This design was run with a modified .lib file in place of the original IHP SG13G2 PDK's. Gate delays, capacitances and power were changed (see the excerpt below), so these are not the results of the original IHP SG13G2. The PDK's .lef, .gds and wire RC files are unchanged.

<file path="config.mk">
export PLATFORM = ihp-sg13g2
export DESIGN_NAME = hrav_downsize_fifo
export DESIGN_NICKNAME = d
export VERILOG_FILES = /design/src/rtl/hrav_fifo_pkg.sv /design/src/rtl/hrav_fifo_ram.sv /design/src/rtl/hrav_downsize_fifo.sv
export SDC_FILE = /design/constraint.sdc
export NUM_CORES = 2
export LEC_CHECK = 0
export BUFFER_PORTS_ARGS = -buffer_cell sg13g2_buf_2
export CELL_PAD_IN_SITES_DETAIL_PLACEMENT = 1
export CELL_PAD_IN_SITES_GLOBAL_PLACEMENT = 2
export CORE_MARGIN = 17
export CORE_UTILIZATION = 25
export CTS_CLUSTER_DIAMETER = 100
export DETAILED_ROUTE_END_ITERATION = 16
export LIB_FILES = /design/modified/sg13g2_stdcell_typ_1p20V_25C.lib
export PLACE_DENSITY = 0.48
export SYNTH_ARGS = -nofsm -noshare
export SYNTH_HDL_FRONTEND = slang
export SYNTH_HIERARCHICAL = 1
export SYNTH_SLANG_ARGS = --single-unit
</file>
<file path="constraint.sdc">
create_clock -name clk -period 2.8 [get_ports clk]
set_clock_uncertainty 0.15 [all_clocks]
set_input_delay 0.56 -clock clk [delete_from_list [all_inputs] [get_ports clk]]
set_output_delay 0.56 -clock clk [all_outputs]
set_load 0.1 [all_outputs]
</file>
<file path="src/rtl/hrav_fifo_pkg.sv">
// Shared helpers for the hrav FIFO family: log2 sizing, lane-index width and
// fill-level arithmetic on wrap-parity pointers.
package hrav_fifo_pkg;

    function automatic int clog2(input int value);
        int result;
        result = 0;
        for (int i = 0; i < 31; i++) begin
            if ((1 << result) < value) begin
                result = result + 1;
            end
        end
        return result;
    endfunction

    function automatic int lane_ratio(input int din_width, input int dout_width);
        return din_width / dout_width;
    endfunction

    // A ratio of 1 still needs a one-bit lane counter so the port widths stay legal.
    function automatic int lane_bits(input int ratio);
        return (ratio <= 1) ? 1 : clog2(ratio);
    endfunction

    function automatic int ptr_used(input int wr_ptr, input int rd_ptr, input int addr_width);
        return (wr_ptr - rd_ptr) & ((1 << (addr_width + 1)) - 1);
    endfunction

endpackage

</file>
<file path="src/rtl/hrav_fifo_ram.sv">
// Simple dual-port storage: one write port and one registered read port, no reset.
module hrav_fifo_ram #(
    parameter int DATA_WIDTH = 256,
    parameter int ADDR_WIDTH = 4
) (
    input  logic                  clk,
    input  logic                  wr_en,
    input  logic [ADDR_WIDTH-1:0] wr_addr,
    input  logic [DATA_WIDTH-1:0] wr_data,
    input  logic                  rd_en,
    input  logic [ADDR_WIDTH-1:0] rd_addr,
    output logic [DATA_WIDTH-1:0] rd_data
);

    logic [DATA_WIDTH-1:0] mem [2**ADDR_WIDTH];

    always_ff @(posedge clk) begin
        if (wr_en) begin
            mem[wr_addr] <= wr_data;
        end
        if (rd_en) begin
            rd_data <= mem[rd_addr];
        end
    end

endmodule

</file>
<file path="src/rtl/hrav_downsize_fifo.sv">
// Width-down-converting FIFO: wide words in, a stream of narrow lanes out,
// with wrap-parity full/empty, fill level and overflow/underflow pulses.
module hrav_downsize_fifo
    import hrav_fifo_pkg::*;
#(
    parameter int DIN_WIDTH   = 256,
    parameter int DOUT_WIDTH  = 8,
    parameter int ADDR_WIDTH  = 4,
    parameter bit MSB_FIRST   = 1'b0,
    parameter int AFULL_LEVEL = 12
) (
    input  logic                  clk,
    input  logic                  reset_n,
    input  logic                  wr_en,
    input  logic [DIN_WIDTH-1:0]  din,
    input  logic                  rd_en,
    output logic [DOUT_WIDTH-1:0] dout,
    output logic                  dout_valid,
    output logic                  dout_last,
    output logic                  empty,
    output logic                  full,
    output logic                  almost_full,
    output logic [ADDR_WIDTH:0]   used,
    output logic                  overflow,
    output logic                  underflow
);

    localparam int RATIO = lane_ratio(DIN_WIDTH, DOUT_WIDTH);
    localparam int LW    = lane_bits(RATIO);
    localparam logic [LW-1:0] LAST_LANE = LW'(RATIO - 1);

    logic [ADDR_WIDTH:0]  wr_ptr;
    logic [ADDR_WIDTH:0]  rd_ptr;
    logic [LW-1:0]        lane_idx;
    logic [LW-1:0]        lane_sel;
    logic [LW-1:0]        lane_q;
    logic                 has_read;
    logic                 wr_ok;
    logic                 rd_ok;
    logic                 last_lane;
    logic [DIN_WIDTH-1:0] rd_word;

    always_comb begin
        empty       = (wr_ptr == rd_ptr);
        full        = (wr_ptr[ADDR_WIDTH-1:0] == rd_ptr[ADDR_WIDTH-1:0]) &&
                      (wr_ptr[ADDR_WIDTH] != rd_ptr[ADDR_WIDTH]);
        used        = (ADDR_WIDTH+1)'(ptr_used(int'(wr_ptr), int'(rd_ptr), ADDR_WIDTH));
        almost_full = (int'(used) >= AFULL_LEVEL);
        wr_ok       = wr_en && !full;
        rd_ok       = rd_en && !empty;
        last_lane   = (lane_idx == LAST_LANE);
        lane_sel    = MSB_FIRST ? (LAST_LANE - lane_idx) : lane_idx;
    end

    hrav_fifo_ram #(
        .DATA_WIDTH (DIN_WIDTH),
        .ADDR_WIDTH (ADDR_WIDTH)
    ) u_ram (
        .clk     (clk),
        .wr_en   (wr_ok),
        .wr_addr (wr_ptr[ADDR_WIDTH-1:0]),
        .wr_data (din),
        .rd_en   (rd_ok),
        .rd_addr (rd_ptr[ADDR_WIDTH-1:0]),
        .rd_data (rd_word)
    );

    // The RAM read register is not reset, so dout is forced to zero until the first read after reset.
    always_ff @(posedge clk or negedge reset_n) begin
        if (!reset_n) begin
            wr_ptr     <= '0;
            rd_ptr     <= '0;
            lane_idx   <= '0;
            lane_q     <= '0;
            has_read   <= 1'b0;
            dout_valid <= 1'b0;
            dout_last  <= 1'b0;
            overflow   <= 1'b0;
            underflow  <= 1'b0;
        end else begin
            dout_valid <= rd_ok;
            dout_last  <= rd_ok && last_lane;
            overflow   <= wr_en && full;
            underflow  <= rd_en && empty;
            if (wr_ok) begin
                wr_ptr <= wr_ptr + 1'b1;
            end
            if (rd_ok) begin
                lane_q   <= lane_sel;
                has_read <= 1'b1;
                if (last_lane) begin
                    lane_idx <= '0;
                    rd_ptr   <= rd_ptr + 1'b1;
                end else begin
                    lane_idx <= lane_idx + 1'b1;
                end
            end
        end
    end

    always_comb begin
        dout = '0;
        if (has_read) begin
            dout = rd_word[int'(lane_q)*DOUT_WIDTH +: DOUT_WIDTH];
        end
    end

endmodule

</file>
<file path="ihp-sg13g2_excerpts/config.mk">
# Excerpt of ihp-sg13g2/config.mk
# A value set with ?= is a default, which the design's own settings replace.
export DONT_USE_CELLS += \
sg13g2_lgcp_1 \
sg13g2_sighold \
sg13g2_slgcp_1 \
sg13g2_dfrbp_2
export IO_PLACER_V ?= Metal2
export IO_PLACER_H ?= Metal3
export MIN_ROUTING_LAYER    ?= Metal2
export MAX_ROUTING_LAYER    ?= Metal5
</file>
<file path="ihp-sg13g2_excerpts/tech.lef">
# Excerpt of ihp-sg13g2/lef/sg13g2_tech.lef
LAYER Metal2
  TYPE ROUTING ;
  DIRECTION VERTICAL ;
  PITCH 0.48 ;
  WIDTH 0.20 ;
END Metal2
LAYER Metal3
  TYPE ROUTING ;
  DIRECTION HORIZONTAL ;
  PITCH 0.42 ;
  WIDTH 0.20 ;
END Metal3
LAYER Metal4
  TYPE ROUTING ;
  DIRECTION VERTICAL ;
  PITCH 0.48 ;
  WIDTH 0.20 ;
END Metal4
LAYER Metal5
  TYPE ROUTING ;
  DIRECTION HORIZONTAL ;
  PITCH 0.42 ;
  WIDTH 0.20 ;
END Metal5
# Excerpt of ihp-sg13g2/lef/sg13g2_stdcell.lef
SITE CoreSite
  CLASS CORE ;
  SIZE 0.48 BY 3.78 ;
END CoreSite
</file>
<file path="ihp-sg13g2_excerpts/setRC.tcl">
# Excerpt of ihp-sg13g2/setRC.tcl
# kohm/um and pF/um, for estimates until the routed wires are extracted.
set_layer_rc -layer Metal2 -resistance 2.53519E-03 -capacitance 1.69121E-04
set_layer_rc -layer Metal3 -resistance 1.54329E-03 -capacitance 1.82832E-04
set_layer_rc -layer Metal4 -resistance 6.31424E-04 -capacitance 1.66454E-04
set_layer_rc -layer Metal5 -resistance 6.84051E-04 -capacitance 8.57431E-05
set_wire_rc -signal -resistance 2.07259E-03 -capacitance 1.73072E-04
set_wire_rc -clock -resistance 2.48603E-03 -capacitance 1.44812E-04
</file>
<file path="ihp-sg13g2_excerpts/modified/cells.lib">
/* modified .lib: these are not the original PDK's values */
/* Excerpt of the modified library that the flow read. It holds, for a selection of cell families,
   the type with the most instances after synthesis. Some cells of the worst setup path after
   synthesis are included. Delay tables are given for some arcs of that path, cut to the rows and
   columns near its slews and loads. Where several tables fit an arc's edges, the slowest sets its
   delay; tables that set no delay on this path are left out. The other tables are samples, cut to
   their first index points. Everything else is left out. */
/* /design/modified/sg13g2_stdcell_typ_1p20V_25C.lib (modified) */
library (sg13g2_stdcell_typ_1p20V_25C) {
  delay_model : table_lookup;
  capacitive_load_unit (1,pf);
  leakage_power_unit : "1pW";
  time_unit : "1ns";
  voltage_unit : "1V";
  nom_voltage : 1.2;
  power_lut_template (POWER_7x7ds1) {
    variable_1 : input_transition_time;
    variable_2 : total_output_net_capacitance;
  }
  lu_table_template (TIMING_DELAY_7x7ds1) {
    variable_1 : input_net_transition;
    variable_2 : total_output_net_capacitance;
  }
  power_lut_template (passive_POWER_7x1ds1) {
    variable_1 : input_transition_time;
  }
  cell (sg13g2_a22oi_1) {
    area : 10.8486;
    cell_leakage_power : 187.468;
    pin (Y) {
      direction : "output";
      function : "!((A1*A2)+(B1*B2))";
      timing () {
        related_pin : "A1";
        timing_sense : negative_unate;
        timing_type : combinational;
        cell_rise (TIMING_DELAY_7x7ds1) {
          index_1 ("0.0186, 0.0966");
          index_2 ("0.001, 0.0234");
          values ( \
            "0.0475863, 0.163284", \
            "0.0721846, 0.192593" \
          );
        }
      }
    }
    pin (A1) {
      direction : "input";
      capacitance : 0.00403469;
    }
    pin (A2) {
      direction : "input";
      capacitance : 0.0040244;
    }
    pin (B1) {
      direction : "input";
      capacitance : 0.00394923;
    }
    pin (B2) {
      direction : "input";
      capacitance : 0.00392001;
    }
  }
  cell (sg13g2_and2_1) {
    area : 9.072;
    cell_leakage_power : 110.088;
    pin (X) {
      direction : "output";
      function : "(A*B)";
      timing () {
        related_pin : "A";
        timing_sense : positive_unate;
        timing_type : combinational;
        cell_rise (TIMING_DELAY_7x7ds1) {
          index_1 ("0.0186, 0.0966");
          index_2 ("0.001, 0.0234, 0.039");
          values ( \
            "0.052375, 0.106715, 0.14124", \
            "0.0778049, 0.132914, 0.167379" \
          );
        }
      }
    }
    pin (A) {
      direction : "input";
      capacitance : 0.00312735;
    }
    pin (B) {
      direction : "input";
      capacitance : 0.00311943;
    }
  }
  cell (sg13g2_buf_1) {
    area : 7.2576;
    cell_leakage_power : 102.595;
    pin (X) {
      direction : "output";
      function : "A";
      timing () {
        related_pin : "A";
        timing_sense : positive_unate;
        timing_type : combinational;
        cell_rise (TIMING_DELAY_7x7ds1) {
          index_1 ("0.0186, 0.0966, 0.174, 0.3294, 0.6408");
          index_2 ("0.039, 0.0648, 0.108");
          values ( \
            "0.128702, 0.186963, 0.284285", \
            "0.156229, 0.214399, 0.311869", \
            "0.173618, 0.231886, 0.329226", \
            "0.199411, 0.257416, 0.354641", \
            "0.236615, 0.294546, 0.391411" \
          );
        }
      }
    }
    pin (A) {
      direction : "input";
      capacitance : 0.00217285;
    }
  }
  cell (sg13g2_dfrbpq_1) {
    area : 48.9888;
    cell_leakage_power : 745.353;
    pin (Q) {
      direction : "output";
      function : "IQ";
      timing () {
        related_pin : "CLK";
        timing_sense : non_unate;
        timing_type : rising_edge;
        cell_rise (TIMING_DELAY_7x7ds1) {
          index_1 ("0.0186, 0.0966");
          index_2 ("0.001, 0.0234");
          values ( \
            "0.190701, 0.270298", \
            "0.236537, 0.316836" \
          );
        }
      }
    }
    pin (CLK) {
      direction : "input";
      capacitance : 0.00265889;
      internal_power () {
        rise_power (passive_POWER_7x1ds1) {
          index_1 ("0.0186, 0.0966, 0.174");
          values ( \
            "0.0128143, 0.0123662, 0.0123968" \
          );
        }
      }
    }
    pin (D) {
      direction : "input";
      capacitance : 0.00136284;
    }
    pin (RESET_B) {
      direction : "input";
      capacitance : 0.00488319;
    }
    ff (IQ,IQN) {
      clear : "RESET_B'";
      clocked_on : "CLK";
      next_state : "D";
    }
  }
  cell (sg13g2_inv_1) {
    area : 5.4432;
    cell_leakage_power : 49.1425;
    pin (Y) {
      direction : "output";
      function : "!(A)";
      timing () {
        related_pin : "A";
        timing_sense : negative_unate;
        timing_type : combinational;
        cell_fall (TIMING_DELAY_7x7ds1) {
          index_1 ("0.174, 0.3294");
          index_2 ("0.039, 0.0648");
          values ( \
            "0.174593, 0.231274", \
            "0.231363, 0.300152" \
          );
        }
      }
    }
    pin (A) {
      direction : "input";
      capacitance : 0.00352696;
    }
  }
  cell (sg13g2_mux2_1) {
    area : 18.144;
    cell_leakage_power : 374.435;
    pin (X) {
      direction : "output";
      function : "(!S*A0)+(S*A1)";
      timing () {
        related_pin : "S";
        timing_sense : negative_unate;
        timing_type : combinational;
        when : "(A0 * !A1)";
        cell_rise (TIMING_DELAY_7x7ds1) {
          index_1 ("0.0966, 0.174, 0.3294");
          index_2 ("0.001, 0.0234");
          values ( \
            "0.202454, 0.296764", \
            "0.230619, 0.324894", \
            "0.270596, 0.364959" \
          );
        }
      }
      internal_power () {
        related_pin : "S";
        rise_power (POWER_7x7ds1) {
          index_1 ("0.0186, 0.0966");
          index_2 ("0.001, 0.0234, 0.039");
          values ( \
            "0.0176997, 0.0184419, 0.0184955", \
            "0.0175216, 0.0182261, 0.01834" \
          );
        }
      }
    }
    pin (A0) {
      direction : "input";
      capacitance : 0.00330885;
    }
    pin (A1) {
      direction : "input";
      capacitance : 0.00343269;
    }
    pin (S) {
      direction : "input";
      capacitance : 0.00600987;
    }
  }
  cell (sg13g2_nand2b_1) {
    area : 9.072;
    cell_leakage_power : 102.894;
    pin (Y) {
      direction : "output";
      function : "!(!A_N*B)";
      timing () {
        related_pin : "A_N";
        timing_sense : positive_unate;
        timing_type : combinational;
        cell_rise (TIMING_DELAY_7x7ds1) {
          index_1 ("0.0186, 0.0966, 0.174");
          index_2 ("0.001, 0.0234");
          values ( \
            "0.0427137, 0.0964017", \
            "0.0700617, 0.124218", \
            "0.0873095, 0.141961" \
          );
        }
      }
    }
    pin (A_N) {
      direction : "input";
      capacitance : 0.00311663;
    }
    pin (B) {
      direction : "input";
      capacitance : 0.00420526;
    }
  }
  cell (sg13g2_nor2b_1) {
    area : 9.072;
    cell_leakage_power : 113.324;
    pin (Y) {
      direction : "output";
      function : "!(A+!B_N)";
    }
    pin (A) {
      direction : "input";
      capacitance : 0.00347894;
    }
    pin (B_N) {
      direction : "input";
      capacitance : 0.00269646;
    }
  }
  cell (sg13g2_nor4_1) {
    area : 10.8864;
    pin (Y) {
      direction : "output";
      function : "!(A+B+C+D)";
      timing () {
        related_pin : "A";
        timing_sense : negative_unate;
        timing_type : combinational;
        cell_rise (TIMING_DELAY_7x7ds1) {
          index_1 ("0.0186, 0.0966");
          index_2 ("0.0648, 0.108");
          values ( \
            "1.18151, 1.87078", \
            "1.2185, 1.9085" \
          );
        }
      }
    }
    pin (A) {
      direction : "input";
      capacitance : 0.00355423;
    }
    pin (B) {
      direction : "input";
      capacitance : 0.00357357;
    }
    pin (C) {
      direction : "input";
      capacitance : 0.00353707;
    }
    pin (D) {
      direction : "input";
      capacitance : 0.00337078;
    }
  }
  cell (sg13g2_o21ai_1) {
    area : 9.072;
    cell_leakage_power : 189.96;
    pin (Y) {
      direction : "output";
      function : "!((A1+A2)*B1)";
      timing () {
        related_pin : "A2";
        timing_sense : negative_unate;
        timing_type : combinational;
        cell_fall (TIMING_DELAY_7x7ds1) {
          index_1 ("0.0186, 0.0966, 0.174");
          index_2 ("0.001, 0.0234");
          values ( \
            "0.0405021, 0.137683", \
            "0.0644426, 0.173803", \
            "0.0775294, 0.203582" \
          );
        }
      }
      internal_power () {
        related_pin : "B1";
        rise_power (POWER_7x7ds1) {
          index_1 ("0.0186, 0.0966");
          index_2 ("0.001, 0.0234, 0.039");
          values ( \
            "0.00284813, 0.00371182, 0.003699", \
            "0.0025902, 0.00331488, 0.00338042" \
          );
        }
      }
    }
    pin (A1) {
      direction : "input";
      capacitance : 0.00472017;
    }
    pin (A2) {
      direction : "input";
      capacitance : 0.00467684;
    }
    pin (B1) {
      direction : "input";
      capacitance : 0.00449348;
    }
  }
  cell (sg13g2_or3_1) {
    area : 12.7008;
    cell_leakage_power : 86.5653;
    pin (X) {
      direction : "output";
      function : "(A+B+C)";
      timing () {
        related_pin : "A";
        timing_sense : positive_unate;
        timing_type : combinational;
        cell_rise (TIMING_DELAY_7x7ds1) {
          index_1 ("0.0186, 0.0966, 0.174");
          index_2 ("0.001, 0.0234");
          values ( \
            "0.0787588, 0.16128", \
            "0.128639, 0.211642", \
            "0.162552, 0.246887" \
          );
        }
      }
    }
    pin (A) {
      direction : "input";
      capacitance : 0.00300931;
    }
    pin (B) {
      direction : "input";
      capacitance : 0.00293205;
    }
    pin (C) {
      direction : "input";
      capacitance : 0.00278757;
    }
  }
  cell (sg13g2_tiehi) {
    area : 7.2576;
    cell_leakage_power : 76.6473;
    pin (L_HI) {
      direction : "output";
      function : "1";
    }
  }
  cell (sg13g2_xnor2_1) {
    area : 14.5152;
    cell_leakage_power : 294.098;
    pin (Y) {
      direction : "output";
      function : "!(A^B)";
      timing () {
        related_pin : "A";
        timing_sense : non_unate;
        timing_type : combinational;
        cell_rise (TIMING_DELAY_7x7ds1) {
          index_1 ("0.0186, 0.0966, 0.174");
          index_2 ("0.001, 0.0234");
          values ( \
            "0.0728908, 0.249796", \
            "0.109797, 0.292901", \
            "0.132723, 0.330132" \
          );
        }
      }
    }
    pin (A) {
      direction : "input";
      capacitance : 0.00612775;
    }
    pin (B) {
      direction : "input";
      capacitance : 0.00554626;
    }
  }
}
</file>
(results with the modified .lib)
# --- Use of the excerpt's cells after synthesis ---
synth_cells_by_type:
  columns: ["lib_cell", "count", "area_um2"]
  rows:
  - ["mux2_1", 4714, 85530.8]
  - ["dfrbpq_1", 4377, 214424.0]
  - ["buf_1", 578, 4194.9]
  - ["o21ai_1", 540, 4898.9]
  - ["nand2b_1", 415, 3764.9]
  - ["a22oi_1", 342, 3710.2]
  - ["nor2b_1", 135, 1224.7]
  - ["and2_1", 30, 272.2]
  - ["xnor2_1", 20, 290.3]
  - ["inv_1", 7, 38.1]
  - ["nor4_1", 6, 65.3]
  - ["or3_1", 3, 38.1]
  - ["tiehi", 1, 7.3]
  - ["types not in the excerpt (25)", 2485, 58942.6]
  - ["total", 13653, 377402.2]

# --- Worst setup path after synthesis, arc by arc ---
# OpenSTA, ideal clock, no wires.
synth_path_start:
  kind: "reg2out"
  launch_clock_arrival_ns: 0.0000
synth_arcs:
  columns: ["lib_cell", "arc", "edge_in_out", "input_slew_ns", "load_pF", "arc_delay_ns", "t_out_ns"]
  rows:
  - ["dfrbpq_1", "CLK to Q", "rise to rise", 0.0000, 0.0022, 0.1840, 0.1840]
  - ["buf_1", "A to X", "rise to rise", 0.0266, 0.0863, 0.2382, 0.4222]
  - ["buf_1", "A to X", "rise to rise", 0.2896, 0.0630, 0.2468, 0.6690]
  - ["inv_1", "A to Y", "rise to fall", 0.2141, 0.0513, 0.2177, 0.8867]
  - ["mux2_1", "S to X", "fall to rise", 0.1711, 0.0049, 0.2461, 1.1328]
  - ["o21ai_1", "A2 to Y", "rise to fall", 0.0548, 0.0036, 0.0635, 1.1964]
  - ["nor4_1", "A to Y", "fall to rise", 0.0534, 0.1000, 1.7599, 2.9563]
synth_capture:
  arrival_time_ns: 2.9563
  required_ns: 2.0900
  setup_slack_ns: -0.8663

(results with the modified .lib)
==> metrics.yaml <==
outcome:
  status: "finished, violations left"
  failed_checks: "max-fanout violations, negative setup slack"
floorplan:
  die_area_sq_um: 1590000
  well_tap_count: 0
  std_cell_rows: 324
  io_pins: 280
  die-width_mm: 1.26
  die_h_mm: 1.26
  design.core.area_sq_um: 1500000
  start_util_pct: 25.1
routing:
  via_per_inst: 5.95
  via_count: 120000
  wirelength_metal2_mm: 513
  routedWlPerCell_um: 51.6
  first_iter_violations: 4235
  ant_nets: 0
  dr_wl_metal3_mm: 525
  drc: 0
  wl_mm: 1040
  wl_metal4_mm: 3.94
  first_pass_iters: 5
timing:
  fanout_violations: 1
  period_share_pct: 125
  worst_slack_ns: -0.709
  period_needed_ns: 3.51
  timing.hold.ws_ns: 0.196
  max_freq_mhz: 285
  slew-limit-headroom_pct: 62.6
  hold_viol: 0
  setup_violations: 8
  tightest_slew_ns: 0.937
  rsz0062_at_grt: "true"
  drv_slew: 0
  tns_ns: -3.36
power_and_ir_drop:
  p_per_area_nw_per_um2: 672
  p_sw_mw: 56.8
  leakagePower_nw: 89600
  clkPwrFrac_pct: 21.9
  p_sw_share_pct: 18.9
  p_int_mw: 244
  finalPower_mw: 301
  vdd_drop_max_mv: 10.9
  comb_power_share_pct: 25.4
  sequentialPowerShare_pct: 52.7
worst_setup_path:
  r2r_end: "u_ram/rd_data[115]"
  path_max_fanout: 7
  worstPathArrival_ns: 2.80
  cp_common_cell: "buf_16"
  worstRegToRegCells: 10
  worstPathCellList: "buf_2 -> buf_16 -> buf_16 -> buf_16 -> mux4_1 -> o21ai_1 -> nor4_2 -> buf_8 -> buf_16"
  criticalPathCategory: "reg -> out"
  end_kind: "output pin"
  cp_num_buf_inv: 6
  r2r_slack_ns: 0.20
  crit_family: "simple AND/OR/NAND/NOR gates"
  critPathMaxStageDelay_ns: 0.78
  crit_path_start_kind: "flop"
  cpMaxStageDelayCell: "nor4_2"
  worstReg2RegStart: "rd_ptr[2]"
  cp.required_ns: 2.09
synthesis:
  syn_area_sq_um: 377000
  ys.warnings.count: 4
  yosysSeqAreaShare_pct: 56.8
  ys_ff_latch: 4377
  yosysTopAreaCell: "dfrbpq_1"
  synth.area.top_cells: "dfrbpq_1, mux2_1, mux4_1, buf_16, buf_8"
  synth_top_cell_area_share_pct: 56.8
  syn-mean-instance-area_sq_um: 27.6
  synth_cells: 13700
  synth.distinct_cells: 38
clock_tree:
  clk_pin_slew_ns: 0.02
  cts_sinks: 4377
  clk_path_buf_depth: 5
  clkLatencyLatePin_ns: 0.51
  cts_made_buffers: 720
  root_buffer: "buf_16"
  cts_tree: "built"
  htree_levels: 7
global_route:
  antenna_found_initial: 138
  grt_pass1_vias: 138000
  busiest_layer: "Metal2"
  track_usage_pct: 8.18
  use_metal3_pct: 15.2
  grt_max_degree: 9
  overflow: 0
  metal4_usage_pct: 0.00753
  grt_pass1_wl_mm: 1400
  grtUsagemetal2_pct: 17.7
placement:
  numPortBuffers: 279
  post-place-cells: 19100
  dp_hpwl_mm: 795
  gp_congestion: 0.446
  place_area_sq_um: 406000
final_layout:
  final_cell_mix: "mux2_1, dfrbpq_1, tiehi"
  syn_to_final_growth_pct: 18.8
  layout_commonest_cell: "mux2_1"
  stdcell_area_sq_um: 448000
  stdcell_count: 20200
  final_layout_size_suffix_gt1_share_pct: 10.5
  final_nets: 20400
run:
  drv_cap: 0
worst_hold_path:
  holdPathEnd: "u_ram/rd_data[232]"
  holdPathStages: 2
  hold_path_class: "reg -> reg"
  min-delay-start: "u_ram/rd_data[232]"
power groups by stage:
stage	registers (mW)	logic, mW	clock network, mW
3_5_place_dp	160	76.0	0
2_1_floorplan	154	63.4	0
5_1_grt	161	81.7	69.1
4_1_cts	159	77.7	66.5
3_3_place_gp	160	75.8	0
6_report	159	76.6	65.9
per-stage QoR:
| stage | worst slack [ns] | utilization [%] |
|---|---|---|
| floorplan | 0.00348 | - |
| global placement | -0.958 | 27.0 |
| detailed placement | -0.932 | 27.0 |
| CTS | -1.25 | 29.8 |
| global route | -1.32 | 29.8 |
| finish | -0.709 | 29.8 |
registers in the layout (all words and copies together), names as in the netlist:
signal / cells
lane_idx: 5
dout_last: 1
wr_ptr: 5
has_read: 1
u_ram/mem: 4096
rd_ptr: 5
lane_q: 5
underflow: 1
dout_valid: 1
u_ram/rd_data: 256
overflow: 1
Yosys cell counts, drive strengths merged:
cell and instances:
a21o 3, a21oi 208, a221oi 63, a22oi 342, and2 30, and4 2
buf 1550, dfrbpq 4377, inv 9, mux2 4716, mux4 738, nand2 168
nand2b 416, nand3 217, nand3b 3, nand4 15, nor2 69, nor2b 136
nor3 16, nor4 6, o21ai 540, or2 1, or3 3, tiehi 1
xnor2 20, xor2 4
how the worst max path moves through the flow:
stage	start	to	slack, ns	cells after the start
2_1_floorplan	lane_q[0]	dout[6]	0.003	7
3_3_place_gp	lane_q[0]	dout[2]	-0.96	8
3_5_place_dp	lane_q[0]	dout[2]	-0.93	8
4_1_cts	lane_q[0]	dout[0]	-1.25	8
5_1_grt	lane_q[2]	dout[2]	-1.32	8
6_report	lane_q[0]	dout[7]	-0.71	9
logic make-up (layout without fill, tap and decap cells):
logic type                count (synthesis)  in the layout  synth area share (%)
muxes                                  5454           5454                  30.1
DFF                                    4377           4377                  56.8
buffers and inverters                  1559           3764                  7.41
AOI/OAI and AO/OA                      1156           1156                  3.03
and+or+nand+nor                        1082           1082                  2.53
xor gates and xnor gates                 24             24                0.0923
other                                     1           4363               0.00192
worst min-delay path, cell delays in order, from the launching register on:
cell      delay (ns)
dfrbpq_1        0.21
nand2_1         0.04
nand3_1         0.04
final cells by class:
class | count | area, sq um
fill | 100000 | 1060000
sequential | 4377 | 214000
multi-input combinational | 7716 | 135000
clock buffer | 822 | 36800
tie | 4352 | 31600
timing repair buffer | 2924 | 30100
clock inverter | 9 | 87.1
inverter | 9 | 59.9
antenna | 11 | 59.9
layer usage:
layer / share of wire (%) / up-vias
Metal5: 0.088 / -
Metal4: 0.38 / 118
Metal3: 50 / 562
Metal2: 49 / 56900
Metal1: - / 62800
repair_timing:
action,in CTS,in global routing
pin swaps,17,17
gates resized for setup,118,55
setup buffers,31,21
endpoints found under the hold margin,666,7
setup endpoints to repair,115,84
hold buffers,233,3
(Power assumes the default switching activity.)
